--- config.mk ---
export PLATFORM = ihp-sg13g2
export DESIGN_NAME = irq_encoder
export DESIGN_NICKNAME = d
export VERILOG_FILES = /design/src/rtl/irq_pkg.sv /design/src/rtl/irq_encoder_prio.sv /design/src/rtl/irq_encoder.sv
export SDC_FILE = /design/constraint.sdc
export NUM_CORES = 1
export LEC_CHECK = 0
export CORE_ASPECT_RATIO = 0.7
export CORE_UTILIZATION = 29
export CTS_CLUSTER_SIZE = 6
export DETAILED_ROUTE_END_ITERATION = 16
export DONT_BUFFER_PORTS = 1
export PLACE_DENSITY_LB_ADDON = 0.08
export SLEW_MARGIN = 15
export SYNTH_ARGS = -nofsm -noshare
export SYNTH_HDL_FRONTEND = slang
export SYNTH_SLANG_ARGS = --single-unit
export TNS_END_PERCENT = 10
--- constraint.sdc ---
create_clock -name clk -period 0.9 [get_ports clk]
set_input_delay 0.09 -clock clk [delete_from_list [all_inputs] [get_ports clk]]
set_output_delay 0.09 -clock clk [all_outputs]
set_load 0.02 [all_outputs]
--- src/rtl/irq_pkg.sv ---
`default_nettype none
// ============================================================================
// Module      : irq_pkg
// Description : Shared types and default sizing for the interrupt encoder.
// Revision    : 1.0 - initial release
// ============================================================================
package irq_pkg;

    localparam int N_DEF = 8;
    localparam int W_DEF = 3;

    typedef enum logic [0:0] {
        IDLE  = 1'b0,
        GRANT = 1'b1
    } state_t;

endpackage
`default_nettype wire

--- src/rtl/irq_encoder_prio.sv ---
`default_nettype none
// ============================================================================
// Module      : prio_encoder
// Description : Combinational index of the highest set bit plus an any-set flag.
// Revision    : 1.0 - initial release
// ============================================================================
module prio_encoder
    import irq_pkg::*;
#(
    parameter int N = N_DEF,
    parameter int W = W_DEF
) (
    input  logic [N-1:0] in,
    output logic [W-1:0] idx,
    output logic         any
);

    // Ascending scan: the last hit, i.e. the highest index, wins.
    always_comb begin
        idx = '0;
        for (int i = 0; i < N; i++) begin
            if (in[i]) begin
                idx = W'(i);
            end
        end
    end

    assign any = |in;

endmodule
`default_nettype wire

--- src/rtl/irq_encoder.sv ---
`default_nettype none
// ============================================================================
// Module      : irq_encoder
// Description : Edge-captured sticky pending register feeding a registered
//               priority encoder held under a valid/ack handshake.
// Revision    : 1.0 - initial release
// ============================================================================
module irq_encoder
    import irq_pkg::*;
#(
    parameter int N = N_DEF,
    parameter int W = W_DEF
) (
    input  logic         clk,
    input  logic         reset,
    input  logic [N-1:0] REQ_N,
    input  logic         EN_N,
    input  logic         ACK,
    output logic         VALID,
    output logic [W-1:0] CODE,
    output logic         GS_N,
    output logic [N-1:0] PEND
);

    state_t         r_state;
    state_t         w_state_next;
    logic [N-1:0]   r_req_prev;
    logic [N-1:0]   r_pend;
    logic           r_valid;
    logic [W-1:0]   r_code;
    logic           r_gs_n;

    logic [N-1:0]   w_set;
    logic [N-1:0]   w_clr;
    logic [N-1:0]   w_pend_next;
    logic           w_valid_next;
    logic [W-1:0]   w_code_next;
    logic [W-1:0]   w_idx;
    logic           w_any;

    prio_encoder #(
        .N (N),
        .W (W)
    ) u_prio (
        .in  (r_pend),
        .idx (w_idx),
        .any (w_any)
    );

    // Falling edge on a request line; set is applied after clear so a
    // coincident re-request on the retired source survives.
    assign w_set       = r_req_prev & ~REQ_N;
    assign w_pend_next = (r_pend & ~w_clr) | w_set;

    always_comb begin
        w_state_next = r_state;
        w_valid_next = r_valid;
        w_code_next  = r_code;
        w_clr        = '0;
        case (r_state)
            IDLE: begin
                if (!EN_N && w_any) begin
                    w_state_next = GRANT;
                    w_valid_next = 1'b1;
                    w_code_next  = w_idx;
                end
            end
            GRANT: begin
                if (ACK) begin
                    w_clr[r_code] = 1'b1;
                    w_valid_next  = 1'b0;
                    w_state_next  = IDLE;
                end
            end
            default: begin
                w_state_next = IDLE;
                w_valid_next = 1'b0;
            end
        endcase
    end

    always_ff @(posedge clk) begin
        if (reset) begin
            r_state    <= IDLE;
            r_req_prev <= '1;
            r_pend     <= '0;
            r_valid    <= 1'b0;
            r_code     <= '0;
            r_gs_n     <= 1'b1;
        end else begin
            r_state    <= w_state_next;
            r_req_prev <= REQ_N;
            r_pend     <= w_pend_next;
            r_valid    <= w_valid_next;
            r_code     <= w_code_next;
            r_gs_n     <= ~|w_pend_next;
        end
    end

    assign VALID = r_valid;
    assign CODE  = r_code;
    assign GS_N  = r_gs_n;
    assign PEND  = r_pend;

endmodule
`default_nettype wire
==> results of run 1 <==
repair_timing:
item	in CTS	in global routing
endpoints found under the hold margin	16	6
endpoints found under the setup margin	5	5
resized for setup	9	2
pin swaps	5	3
hold buffers	6	7
gates cloned	0	0
setup buffers	2	1
state kept, by name, summed over array words and instances, names as in the netlist:
| signal | flops |
|---|---|
| PEND | 8 |
| r_req_prev | 8 |
| CODE | 3 |
| GS_N | 1 |
| VALID | 1 |
| r_state | 1 |
area by class of cell:
class | instances | share of cell area [%]
sequential | 22 | 41.3
inverter | 8 | 1.65
clock inverter | 2 | 0.412
multi-input combinational | 74 | 27.1
tie | 22 | 6.04
clock buffer | 6 | 3.02
timing repair buffer | 56 | 20.5
layout by cell type (no fill, tap or decap), types with 7 or more instances in the layout:
| cell type | Yosys | layout |
|---|---|---|
| or2_1 | 13 | 13 |
| inv_1 | 8 | 10 |
| o21ai_1 | 9 | 9 |
| buf_1 | 2 | 37 |
| dfrbpq_1 | 22 | 15 |
| dfrbpq_2 | 0 | 7 |
| dlygate4sd3_1 | 0 | 13 |
| nor2_1 | 7 | 7 |
| a21oi_1 | 13 | 12 |
| tiehi | 1 | 22 |
routing by layer:
metal | share of wire, % | global-route usage (%)
Metal2 | 53 | 10.8
Metal3 | 47 | 7.57
Metal5 | 0 | 0
Metal4 | 0.12 | 0
cell families after synthesis:
logic type / synth area share (%)
and+or+nand+nor: 22.7
AOI/OAI and AO/OA: 14.6
buffers and inverters: 3.18
other: 0.398
DFF: 59.1
power by group through the flow:
stage               logic [W]  registers (W)  clock network (W)
finish               0.000321        0.00141           0.000448
global route         0.000358        0.00141           0.000511
floorplan            0.000122        0.00145                  0
global placement     0.000268        0.00142                  0
detailed placement   0.000262        0.00142                  0
CTS                  0.000297        0.00141           0.000467
stage by stage:
stage / hold slack, ns / area (um^2) / worst slack, ns / total power (W) / setup TNS (ns)
floorplan: 0.195 / 1980 / -0.0559 / 0.00157 / -0.0913
global placement: 0.155 / 2250 / -0.121 / 0.00168 / -0.335
detailed placement: 0.153 / 2250 / -0.125 / 0.00168 / -0.336
CTS: 0.0000203 / 2500 / -0.0729 / 0.00217 / -0.0941
global route: 0.00108 / 2640 / -0.214 / 0.00228 / -0.478
finish: 0.00746 / 2640 / -0.0796 / 0.00218 / -0.0805
cells in the mapped netlist:
library cell	n
dfrbpq_1	22
a21oi_1	13
or2_1	13
o21ai_1	9
inv_1	8
nor2_1	7
nand2b_1	6
a22oi_1	5
nand2_1	5
nor3_1	4
nor4_1	3
buf_1	2
nand3_1	2
nand4_1	2
nor2b_1	2
a21o_1	1
nand3b_1	1
or4_1	1
tiehi	1
worst max-delay path: cells and delay by family (launching register included):
kind,cells,cell delay (ns)
and+or+nand+nor,4,0.46
DFF,1,0.19
buffers and inverters,1,0.10
AOI/OAI and AO/OA,1,0.12
path summary, 6_finish.rpt:
| kind | from | to | slack (ns) | depth (start not counted) |
|---|---|---|---|---|
| max reg2reg | CODE[1] | GS_N | -0.08 | 6 |
| min reg2reg | r_req_prev[7] | PEND[7] | 0.31 | 2 |
| max | CODE[1] | GS_N | -0.08 | 6 |
| min | reset | r_req_prev[6] | 0.007 | 1 |
==> key figures, run 1 <==
Global route
  – Antenna violations before repair: 0
  – Largest net degree at the start of global routing: 14
  – Total grt overflow: 0
  – GRT Total Usage: 4.50%
  – Vias in the first global route: 975
  – First-pass GRT wire length: 6350 um

Floorplanning
  – Full die area: 13200 um^2
  – Initial core utilization: 30.2%
  – Std cell rows: 17
  – IO Pins: 25
  – Core ar.: 6050 um^2
  – Well-Tap Cells: 0
  – DIE HEIGHT: 101 um
  – Die Span X: 130 um

STA
  – Max Slew Vio Count: 0
  – Fmax: 1.02 GHz
  – Tcrit/Tclk final: 109%
  – Max_slew headroom: 91.8%
  – Slew @ Worst Pin: 0.206 ns
  – Setup violations, final: 3
  – Unrepaired setup endpoints after global routing: true
  – Final hold vios: 0
  – Skew final: 0.00441 ns
  – Worst setup margin: -0.0796 ns
  – Max-fanout violation count: 0
  – Min Tclk post-route: 0.980 ns

Logic synthesis
  – Yosys top cell area share: 59.1%
  – Seq cells post-synth: 22
  – Mapped Cells: 107
  – Distinct cells, synth: 19
  – Syn. warnings: 1
  – Ranking of synthesized cells by area: dfrbpq_1, a21oi_1, or2_1
  – Sequential-to-total area share from yosys stat: 59.1%
  – Average size of a mapped cell: 17.0 um^2
  – Cell area after synthesis: 1820 um^2
  – Area leader, netlist: dfrbpq_1

Cells and area
  – Synth-to-Final Area Change: 44.9%
  – Area of the multi-input gates: 715 um^2
  – Sequential cell area: 1090 um^2
  – Nets: 201
  – Final core occ: 43.7%
  – FILL cells: 396
  – Diode count: 0
  – Non-filler cells, final: 190
  – Fraction of layout cells with a size suffix above 1: 12.6%

Power
  – Pwr/cell area: 824 nW/um^2
  – Worst VDD drop: 0.00720 V
  – Leak pwr: 222 nW
  – Switching Power: 0.000426 W
  – Share of power burned in registers: 64.7%
  – Gate power share: 14.7%
  – Switching part of the total: 19.6%
  – Power Internal: 0.00175 W
  – Clock power share: 20.6%

Run status
  – Failing checks: setup timing
  – Status: finished with violations

Placement
  – Global placement routability congestion: 0.458
  – I/O Buffers: 0
  – DP Cell Count: 164
  – Dpl hpwl: 3180 um

Critical path
  – Worst Path Arrival: 1.06 ns
  – CP Launch Type: flip-flop
  – WP data required: 0.98 ns
  – Crit. End Element: flip-flop
  – CP max-delay cell: dfrbpq_2
  – Worst Path Max Fanout: 4
  – Max incr delay on CP: 0.19 ns
  – Setup CP Type: flip-flop to flip-flop
  – Crit path cell chain: nand3b_1 > buf_4 > o21ai_1 > nand4_1 > nor4_1 > or2_1

Routing
  – Wirelength, routed: 4220 um
  – Metal3 Wirelength: 1980 um
  – Detail Route Antenna Nets: 0
  – Avg WL per Cell: 22.2 um
  – Metal2 Routed Length: 2240 um
  – Via count: 941
  – Residual DRC count: 0
  – Pre-Repair DR Iteration Count: 4
  – Metal4 WL: 5 um
  – Iter 0 DRT Violations: 29
  – Number of vias per cell: 4.95

CTS
  – Clock transition at the registers of the reported paths: 0.05 ns
  – TritonCTS clock tree: built
  – Worst-Skew Late Latency: 0.19 ns
  – TritonCTS sink count: 22
  – Bufs on Longest Clock Path: 2
  – H-tree depth: 2
  – Root Driver: buf_4
  – Total CTS buffers: 5

Min path
  – Worst Hold Class: input port to flip-flop

Run
  – # Max-Cap Violations: 0
No activity file was read; power rests on OpenSTA's default activity.
==> inputs of run 2 (changes only) <==
--- a/config.mk
+++ b/config.mk
@@ -5,12 +5,12 @@
 export SDC_FILE = /design/constraint.sdc
 export NUM_CORES = 1
 export LEC_CHECK = 0
-export CORE_ASPECT_RATIO = 0.7
-export CORE_UTILIZATION = 29
+export CORE_AREA = 18 18 81 84
 export CTS_CLUSTER_SIZE = 6
 export DETAILED_ROUTE_END_ITERATION = 16
+export DIE_AREA = 0 0 99 102
 export DONT_BUFFER_PORTS = 1
-export PLACE_DENSITY_LB_ADDON = 0.08
+export PLACE_DENSITY = 0.67
 export SLEW_MARGIN = 15
 export SYNTH_ARGS = -nofsm -noshare
 export SYNTH_HDL_FRONTEND = slang
==> run 2 against run 1 <==
The run still ends with setup timing unresolved. First-iteration DRC count rose by 150%. Clock power down 25%. Setup slack lost 0.039 ns. Register-to-register slack lost 0.04 ns. Sequential power is essentially flat. Count of clock-buffer cells in the layout unchanged. Cell area fell by 2.6%. Largest cell class unchanged.
==> key figures, run 2 (synthesis results as in run 1) <==
STA
  – Tcrit/Tclk final: 113% (+4.3 points)
  – Slew @ Worst Pin: 0.164 ns (-0.0423 ns)
  – Worst setup margin: -0.119 ns (-0.0389 ns)
  – Max_slew headroom: 93.5% (+1.7 points)
  – Hold_ws: 0.0329 ns (+0.0255 ns)
  – Max Slew Vio Count: 0 (unchanged)
  – Final hold vios: 0 (unchanged)
  – Min Tclk post-route: 1.02 ns (+0.0389 ns)
  – Max-fanout violation count: 0 (unchanged)
  – Fmax: 0.982 GHz (-3.8%)
  – Setup violations, final: 2 (-1)
  – Final setup TNS: -0.135 ns (-0.0546 ns)
  – Skew final: 0.00710 ns (+0.00269 ns)
  – Unrepaired setup endpoints after global routing: true

Cells and area
  – Final core occ: 64.2% (+20 points)
  – Area of the multi-input gates: 715 um^2 (unchanged)
  – Nets: 196 (-2.5%)
  – Synth-to-Final Area Change: 41.1%
  – Sequential cell area: 1090 um^2 (-0.17%)
  – Post-route cell area: 2570 um^2 (-2.6%)
  – FILL cells: 212 (-46%)
  – Most frequent cells in the layout: buf_1, tiehi, dfrbpq_1, buf_2, or2_1
  – Most common cell after layout, fill and taps aside: buf_1
  – Diode count: 0 (unchanged)
  – Fraction of layout cells with a size suffix above 1: 13.5% (+0.88 points)

Critical path
  – WP data required: 0.98 ns (about the same)
  – Setup CP Type: flip-flop to flip-flop
  – FF-to-FF path depth: 6 (unchanged)
  – CP Launch Type: flip-flop
  – Crit. End Element: flip-flop
  – Worst Path Arrival: 1.10 ns (+0.04 ns)
  – Worst Path Max Fanout: 2 (-2)

Floorplanning
  – Core ar.: 4010 um^2 (-34%)
  – Well-Tap Cells: 0 (unchanged)
  – DIE HEIGHT: 102 um (+0.65%)
  – Full die area: 10100 um^2 (-23%)
  – Die Span X: 99 um (-24%)
  – Initial core utilization: 45.5% (+15 points)
  – Std cell rows: 17 (unchanged)
  – IO Pins: 25 (unchanged)

CTS
  – Bufs on Longest Clock Path: 2 (unchanged)
  – H-tree depth: 2 (unchanged)
  – TritonCTS sink count: 22 (unchanged)
  – Total CTS buffers: 5 (unchanged)
  – Clock transition at the registers of the reported paths: 0.07 ns (+0.02 ns)
  – TritonCTS clock tree: built
  – Root Driver: buf_2
  – Worst-Skew Late Latency: 0.20 ns (about the same)

Routing
  – Detail Route Antenna Nets: 0 (unchanged)
  – Iter 0 DRT Violations: 72 (+150%)
  – Avg WL per Cell: 21.6 um (-2.9%)
  – Metal4 WL: 196 um (+3800%)
  – Metal2 Routed Length: 2260 um (+1.1%)
  – Wirelength, routed: 3990 um (-5.5%)
  – Number of vias per cell: 5.26 (+6.3%)
  – Metal3 Wirelength: 1530 um (-23%)
  – Residual DRC count: 0 (unchanged)
  – Pre-Repair DR Iteration Count: 4 (unchanged)
  – Via count: 974 (+3.5%)

Power
  – Switching Power: 0.000407 W (-4.6%)
  – Clock power share: 16.4% (-4.2 points)
  – Leak pwr: 104 nW (-53%)
  – Share of power burned in registers: 68.5% (+3.8 points)
  – Worst VDD drop: 0.00463 V (-36%)
  – Power Internal: 0.00164 W (-6.2%)
  – Pwr/cell area: 797 nW/um^2 (-3.3%)
  – Gate power share: 15.2% (+0.5 points)
  – Switching part of the total: 19.8% (+0.27 points)

Min path
  – Worst Hold Class: input port to flip-flop
  – Worst Hold Depth: 2 (+1)

Run status
  – Failing checks: setup timing
  – Status: finished with violations

Global route
  – GRT Total Usage: 5.94% (+1.4 points)
  – Total grt overflow: 0 (unchanged)
  – Vias in the first global route: 1000 (+2.6%)
  – Largest net degree at the start of global routing: 18 (+4)
  – First-pass GRT wire length: 6390 um (+0.68%)
  – Antenna violations before repair: 0 (unchanged)

Placement
  – Dpl hpwl: 2920 um (-8.2%)
  – Placed cell areas: 2240 um^2 (-0.40%)
  – I/O Buffers: 0 (unchanged)
  – Global placement routability congestion: 0.463 (+1.1%)

Run
  – # Max-Cap Violations: 0 (unchanged)
-- run 2: changes by cell type in the layout (fill, tap and decap cells not counted), sizes merged --
cell,before,now
buf,49,45
dlygate4sd3,13,12
-- run 2: final cells by class --
cell class,instances,share of cell area (%)
sequential,22,42.3
multi-input combinational,74,27.8
timing repair buffer,51,19.5
tie,22,6.21
clock buffer,6,2.05
inverter,8,1.69
clock inverter,2,0.423
-- run 2: repair_timing --
action / in CTS / in global routing
resized for setup: 4 / 5
cloned: 0 / 0
hold buffers: 9 / 3
pin swaps: 2 / 1
setup buffers: 1 / 0
endpoints found under the hold margin: 20 / 2
endpoints found under the setup margin: 6 / 11
-- run 2: worst paths after layout --
| path | from | endpoint | slack (ns) |
|---|---|---|---|
| setup / recovery | PEND[5] | GS_N | -0.12 |
| hold / removal | REQ_N[3] | PEND[3] | 0.03 |
| setup reg to reg | PEND[5] | GS_N | -0.12 |
| hold reg to reg | r_req_prev[3] | PEND[3] | 0.31 |
-- run 2: critical path, cell delays in order, from the launching register on --
cell and delay, ns:
dfrbpq_1 0.20, or2_1 0.14, buf_1 0.09, a22oi_1 0.11, nand3_1 0.10, nor4_1 0.15
or2_1 0.11
-- run 2: power groups by stage --
stage                     combinational (W)  sequential [W]  clock [W]
after floorplan                    0.000122         0.00145          0
after global placement             0.000251         0.00142          0
after detailed placement           0.000256         0.00142          0
after CTS                          0.000294         0.00140   0.000350
after global routing               0.000346         0.00141   0.000399
final                              0.000311         0.00140   0.000335
-- run 2: stage by stage --
step                      setup WS (ns)  power [W]  cells
after floorplan                 -0.0559    0.00157    128
final                            -0.119    0.00205    185
after global routing             -0.188    0.00215    185
after CTS                        -0.108    0.00204    180
after detailed placement         -0.153    0.00167    162
after global placement          -0.0776    0.00167    162
-- run 2: routing by layer --
layer,up-vias,GRT usage [%],share of wire [%]
Metal5,-,0,0
Metal4,0,0.141,4.9
Metal3,27,8.36,38
Metal2,431,16.1,57
Metal1,516,-,-
